`src/rtl/vga_frame_reader.sv`:
```
// VGA frame reader: raster timing generator and frame-buffer read path.
// Pixel data, syncs and data-enable leave the block mutually aligned.
module vga_frame_reader #(
    parameter int H_ACTIVE = 640,
    parameter int H_FP     = 16,
    parameter int H_SYNC   = 96,
    parameter int H_BP     = 48,
    parameter int V_ACTIVE = 480,
    parameter int V_FP     = 10,
    parameter int V_SYNC   = 2,
    parameter int V_BP     = 33,
    parameter int RD_LAT   = 1,
    parameter bit SYNC_POL = 1'b0
) (
    input  logic        i_clk,
    input  logic        i_rst,
    input  logic        i_en,
    input  logic [11:0] i_pix_data,
    output logic [18:0] o_pix_addr,
    output logic        o_pix_rden,
    output logic [3:0]  o_red,
    output logic [3:0]  o_green,
    output logic [3:0]  o_blue,
    output logic        o_hsync,
    output logic        o_vsync,
    output logic        o_de,
    output logic        o_frame_start
);

    localparam int H_TOTAL = H_ACTIVE + H_FP + H_SYNC + H_BP;
    localparam int V_TOTAL = V_ACTIVE + V_FP + V_SYNC + V_BP;
    localparam int HW = $clog2(H_TOTAL);
    localparam int VW = $clog2(V_TOTAL);
    // Counter-to-output latency: read stage, BRAM, output register.
    localparam int L = RD_LAT + 2;

    localparam logic [HW-1:0] H_LAST  = HW'(H_TOTAL - 1);
    localparam logic [HW-1:0] H_AEND  = HW'(H_ACTIVE);
    localparam logic [HW-1:0] HS_BEG  = HW'(H_ACTIVE + H_FP);
    localparam logic [HW-1:0] HS_END  = HW'(H_ACTIVE + H_FP + H_SYNC);
    localparam logic [VW-1:0] V_LAST  = VW'(V_TOTAL - 1);
    localparam logic [VW-1:0] V_AEND  = VW'(V_ACTIVE);
    localparam logic [VW-1:0] VS_BEG  = VW'(V_ACTIVE + V_FP);
    localparam logic [VW-1:0] VS_END  = VW'(V_ACTIVE + V_FP + V_SYNC);

    logic [HW-1:0] h_cnt;
    logic [VW-1:0] v_cnt;
    logic          frame_en;
    logic          act_q;

    logic          at_origin;
    logic          at_end;
    logic          active;
    logic          hs_on;
    logic          vs_on;
    logic          en_now;
    logic          vld;

    logic [L-1:0]  de_dl;
    logic [L-1:0]  hs_dl;
    logic [L-1:0]  vs_dl;
    logic [L-1:0]  fs_dl;
    logic [L-2:0]  vld_dl;
    logic [11:0]   rgb_q;

    assign at_origin = (h_cnt == '0) && (v_cnt == '0);
    assign at_end    = (h_cnt == H_LAST) && (v_cnt == V_LAST);
    assign active    = (h_cnt < H_AEND) && (v_cnt < V_AEND);
    assign hs_on     = (h_cnt >= HS_BEG) && (h_cnt < HS_END);
    assign vs_on     = (v_cnt >= VS_BEG) && (v_cnt < VS_END);

    // The enable seen at (0,0) must already govern the first pixel read.
    assign en_now    = at_origin ? i_en : frame_en;
    assign vld       = active && en_now;

    // Raster counters: h wraps every line, v advances on h wrap.
    always_ff @(posedge i_clk) begin
        if (i_rst) begin
            h_cnt <= '0;
            v_cnt <= '0;
        end else if (h_cnt == H_LAST) begin
            h_cnt <= '0;
            v_cnt <= (v_cnt == V_LAST) ? '0 : v_cnt + VW'(1);
        end else begin
            h_cnt <= h_cnt + HW'(1);
        end
    end

    // Frame enable is captured once per frame to avoid tearing.
    always_ff @(posedge i_clk) begin
        if (i_rst) begin
            frame_en <= 1'b0;
        end else if (at_origin) begin
            frame_en <= i_en;
        end
    end

    // Read stage: address advances after each active pixel, no multiply.
    always_ff @(posedge i_clk) begin
        if (i_rst) begin
            act_q      <= 1'b0;
            o_pix_rden <= 1'b0;
            o_pix_addr <= '0;
        end else begin
            act_q      <= active;
            o_pix_rden <= vld;
            if (at_end) begin
                o_pix_addr <= '0;
            end else if (act_q) begin
                o_pix_addr <= o_pix_addr + 19'd1;
            end
        end
    end

    // Timing flags ride a delay line matched to the data path.
    always_ff @(posedge i_clk) begin
        if (i_rst) begin
            de_dl  <= '0;
            hs_dl  <= '0;
            vs_dl  <= '0;
            fs_dl  <= '0;
            vld_dl <= '0;
        end else begin
            de_dl  <= {de_dl[L-2:0], active};
            hs_dl  <= {hs_dl[L-2:0], hs_on};
            vs_dl  <= {vs_dl[L-2:0], vs_on};
            fs_dl  <= {fs_dl[L-2:0], at_origin};
            vld_dl <= {vld_dl[L-3:0], vld};
        end
    end

    // Output register: capture BRAM data only for enabled active pixels.
    always_ff @(posedge i_clk) begin
        if (i_rst) begin
            rgb_q <= '0;
        end else begin
            rgb_q <= vld_dl[L-2] ? i_pix_data : 12'h000;
        end
    end

    assign o_red         = rgb_q[11:8];
    assign o_green       = rgb_q[7:4];
    assign o_blue        = rgb_q[3:0];
    assign o_de          = de_dl[L-1];
    assign o_frame_start = fs_dl[L-1];
    assign o_hsync       = hs_dl[L-1] ? SYNC_POL : ~SYNC_POL;
    assign o_vsync       = vs_dl[L-1] ? SYNC_POL : ~SYNC_POL;

endmodule

```
`config.mk`:
```
export PLATFORM = asap7
export DESIGN_NAME = vga_frame_reader
export DESIGN_NICKNAME = d
export VERILOG_FILES = /design/src/rtl/vga_frame_reader.sv
export SDC_FILE = /design/constraint.sdc
export NUM_CORES = 1
export LEC_CHECK = 0
export ABC_AREA = 1
export BUFFER_PORTS_ARGS = -buffer_cell BUFx4_ASAP7_75t_R
export CAP_MARGIN = 25
export CORE_UTILIZATION = 46
export CORNER = TC
export CTS_CLUSTER_DIAMETER = 30
export DETAILED_ROUTE_END_ITERATION = 6
export GPL_ROUTABILITY_DRIVEN = 0
export HOLD_SLACK_MARGIN = 10.0
export PLACE_DENSITY_LB_ADDON = 0.25
export SKIP_CTS_REPAIR_TIMING = 1
export SLEW_MARGIN = 20
export SYNTH_ARGS = -nofsm -noshare
export SYNTH_HDL_FRONTEND = slang
export SYNTH_SLANG_ARGS = --single-unit
```
`constraint.sdc`:
```
# times in ps, capacitances in fF
create_clock -name i_clk -period 450 [get_ports i_clk]
set_input_delay 112.5 -clock i_clk [delete_from_list [all_inputs] [get_ports i_clk]]
set_output_delay 112.5 -clock i_clk [all_outputs]
set_load 2 [all_outputs]
```
==> metrics.yaml <==
sta:
  period_minus_slack_ps: 322
  skew_ps: 7.31
  setup_viol: 0
  tns_ps: 0
  max_freq_ghz: 3.10
  rsz0062_at_grt: "false"
  finalHoldViolCount: 0
  worstMarginPinSlew_ps: 118
  relSlewSlack_pct: 63.2
  drv_slew: 0
  fin_crit_sh_pct: 71.6
setup_path:
  cpMostUsedCell: "NOR2x2"
  crit_fanout: 14
  required_ps: 499
  crit_type: "reg -> reg"
  worst_path_max_delay_cell: "DFFHQNx1"
  crit_chain: "NOR2x2 -> AND3x2 -> NAND2x2 -> NOR2x2 -> INVx1 -> OR3x1 -> AOI21x1"
  cp-start-kind: "register"
  r2r_slack_ps: 128
  critPathTopFamily: "simple AND/OR/NAND/NOR gates"
  timing.critical_path.from: "h_cnt[0]"
  cp_data_arrival_time_ps: 372
  cp.buffers_inverters: 1
  slowest_delay_ps: 72
  crit-reg2reg-launch: "h_cnt[0]"
  end_kind: "register"
synthesis:
  ys.flop_type: "DFFHQNx1"
  ys_seq_elements: 66
  synthCells: 346
  syn_nets: 361
  netlist-cell-type-count: 27
  yosysWarnings: 1
  netlist_area_um2: 43.5
  avgSynthCellArea_um2: 0.126
  ys_seq_area_share_pct: 44.3
  async_reset_ff_share_pct: 0
die:
  boundaryPins: 51
  fp.dieW_um: 11.7
  dieArea_um2: 137
  fp.dieH_um: 11.7
  coreArea_um2: 91.3
  start_util_pct: 47.6
  core.rowCount: 35
run:
  cap_violations: 0
routing:
  vias_per_cell: 5.75
  drcViolationCount: 0
  ant_nets: 0
  wl_per_cell_um: 1.40
  vias: 2739
  drt_iter0_drc: 50
  dr.pass1.iters: 5
  wirelength_um: 668
placement:
  place_area_um2: 50.2
  io_buffer_count: 50
  dp.cells: 460
  dp_hpwl_um: 515
clock_tree:
  clk_root_buffer_cell: "BUFx2"
  clockBufferDepth: 2
  clk_latency_ps: 66
  htreeDepth: 3
  cts.clk_slew.worst_paths_ps: 41
  cts_made_buffers: 9
  cts.sinks: 66
  cts_tree: "built"
power_and_ir_drop:
  seq_power_share_pct: 48.7
  power_switching_mw: 0.0875
  power_frac_clock_pct: 46.1
  worst_ir_drop_vdd_mv: 3.20
  pwr-share-comb_pct: 5.2
  p_leak_nw: 50.4
  powerDensity_nw_per_um2: 6880
  intPower_mw: 0.277
  switching_share_pct: 24.0
layout:
  final_cell_mix: "DFFHQNx1, INVx1, BUFx4"
  multiInputGateArea_um2: 20.8
  final_area_um2: 53.1
  layout_commonest_cell: "DFFHQNx1"
  nFillCells: 487
  final-seq-area_um2: 19.2
  syn2layout_area_growth_pct: 22.0
  nets: 416
  antenna_cells: 0
  drive_above_1_share_pct: 24.9
  stdcell_count: 476
global_route:
  grt_pass1_vias: 2595
  grt_overflow: 0
  grt_pass1_wl_mm: 1.11
  track_usage_pct: 6.19
  grt_max_degree: 23
worst_hold_path:
  hold_path_class: "reg -> reg"
  min_from: "vs_dl[0]"
run_status:
  outcome: "finished, final reports clean"
-- final timing paths --
path	end	depth (start not counted)
setup / recovery	v_cnt[2]	7
setup reg to reg	v_cnt[2]	7
hold / removal	vs_dl[1]	1
hold reg to reg	vs_dl[1]	1
-- flip-flops by register name (all words and copies together), names as in the netlist --
| register | cells |
|---|---|
| o_pix_addr | 19 |
| rgb_q | 12 |
| h_cnt | 10 |
| v_cnt | 10 |
| de_dl | 3 |
| fs_dl | 3 |
| hs_dl | 3 |
| vs_dl | 3 |
| vld_dl | 2 |
| frame_en | 1 |
-- cell type report --
class / instances / area share (%)
Multi-Input combinational cell: 208 / 39.3
Inverter: 65 / 5.41
Clock buffer: 12 / 3.71
Sequential cell: 66 / 36.3
Tap cell: 70 / 3.85
Timing Repair Buffer: 51 / 9.78
Clock inverter: 4 / 1.70
-- logic make-up (layout without fill, tap and decap cells) --
| logic type | count (synthesis) | count (layout) | share of synthesized area (%) |
|---|---|---|---|
| DFF | 66 | 66 | 44.3 |
| AOI/OAI and AO/OA | 41 | 41 | 10.8 |
| and+or+nand+nor | 159 | 159 | 34.2 |
| buffers and inverters | 72 | 132 | 7.81 |
| xor gates and xnor gates | 8 | 8 | 2.95 |
-- power groups by stage --
stage          Combinational (mW)  Clock (mW)  Sequential, mW
4_1_cts                    0.0191       0.170           0.178
5_1_grt                    0.0199       0.175           0.178
2_1_floorplan              0.0128           0           0.186
3_5_place_dp               0.0190           0           0.186
3_3_place_gp               0.0190           0           0.186
6_report                   0.0189       0.168           0.178
-- synthesized netlist by cell type (3+ instances only) --
library cell / count / share of area, %
AND2x2: 13 / 2.6
AND3x1: 38 / 7.6
AND4x1: 5 / 1.2
AO21x1: 8 / 1.6
AOI211x1: 3 / 1.2
AOI21x1: 20 / 5.4
BUFx2: 6 / 1.0
DFFHQNx1: 66 / 44
INVx1: 63 / 6.3
NAND2x1: 39 / 7.8
NAND3x1: 6 / 2.2
NOR2x1: 40 / 8.0
OA21x2: 3 / 0.70
OAI21x1: 7 / 1.9
OR2x2: 3 / 0.60
OR3x1: 4 / 0.80
OR4x1: 3 / 0.70
XOR2x2: 7 / 2.6
-- worst reg2reg max path: stages (launching register included) --
cell and delay [ps]:
DFFHQNx1 72, NOR2x2 24, AND3x2 41, NAND2x2 18, NOR2x2 37, INVx1 57, OR3x1 44, AOI21x1 13
-- stage by stage --
stage,setup slack [ps],total power [mW],hold WS [ps],utilization (%)
floorplan,176,0.198,48.9,-
global placement,141,0.205,48.9,55.0
detailed placement,139,0.205,49.1,55.0
CTS,129,0.367,43.1,58.1
global route,118,0.373,43.5,58.1
finish,128,0.365,42.8,58.1
-- per-layer routing --
layer  up-vias  GRT usage (%)  routed length, µm
M1        1193              -                  -
M2        1396           14.2                293
M3         118           11.7                304
M4          32           2.03                 44
M5           0           2.40                 25
M6           0              0                  0
M7           -              0                  0
(Power assumes the default switching activity.)
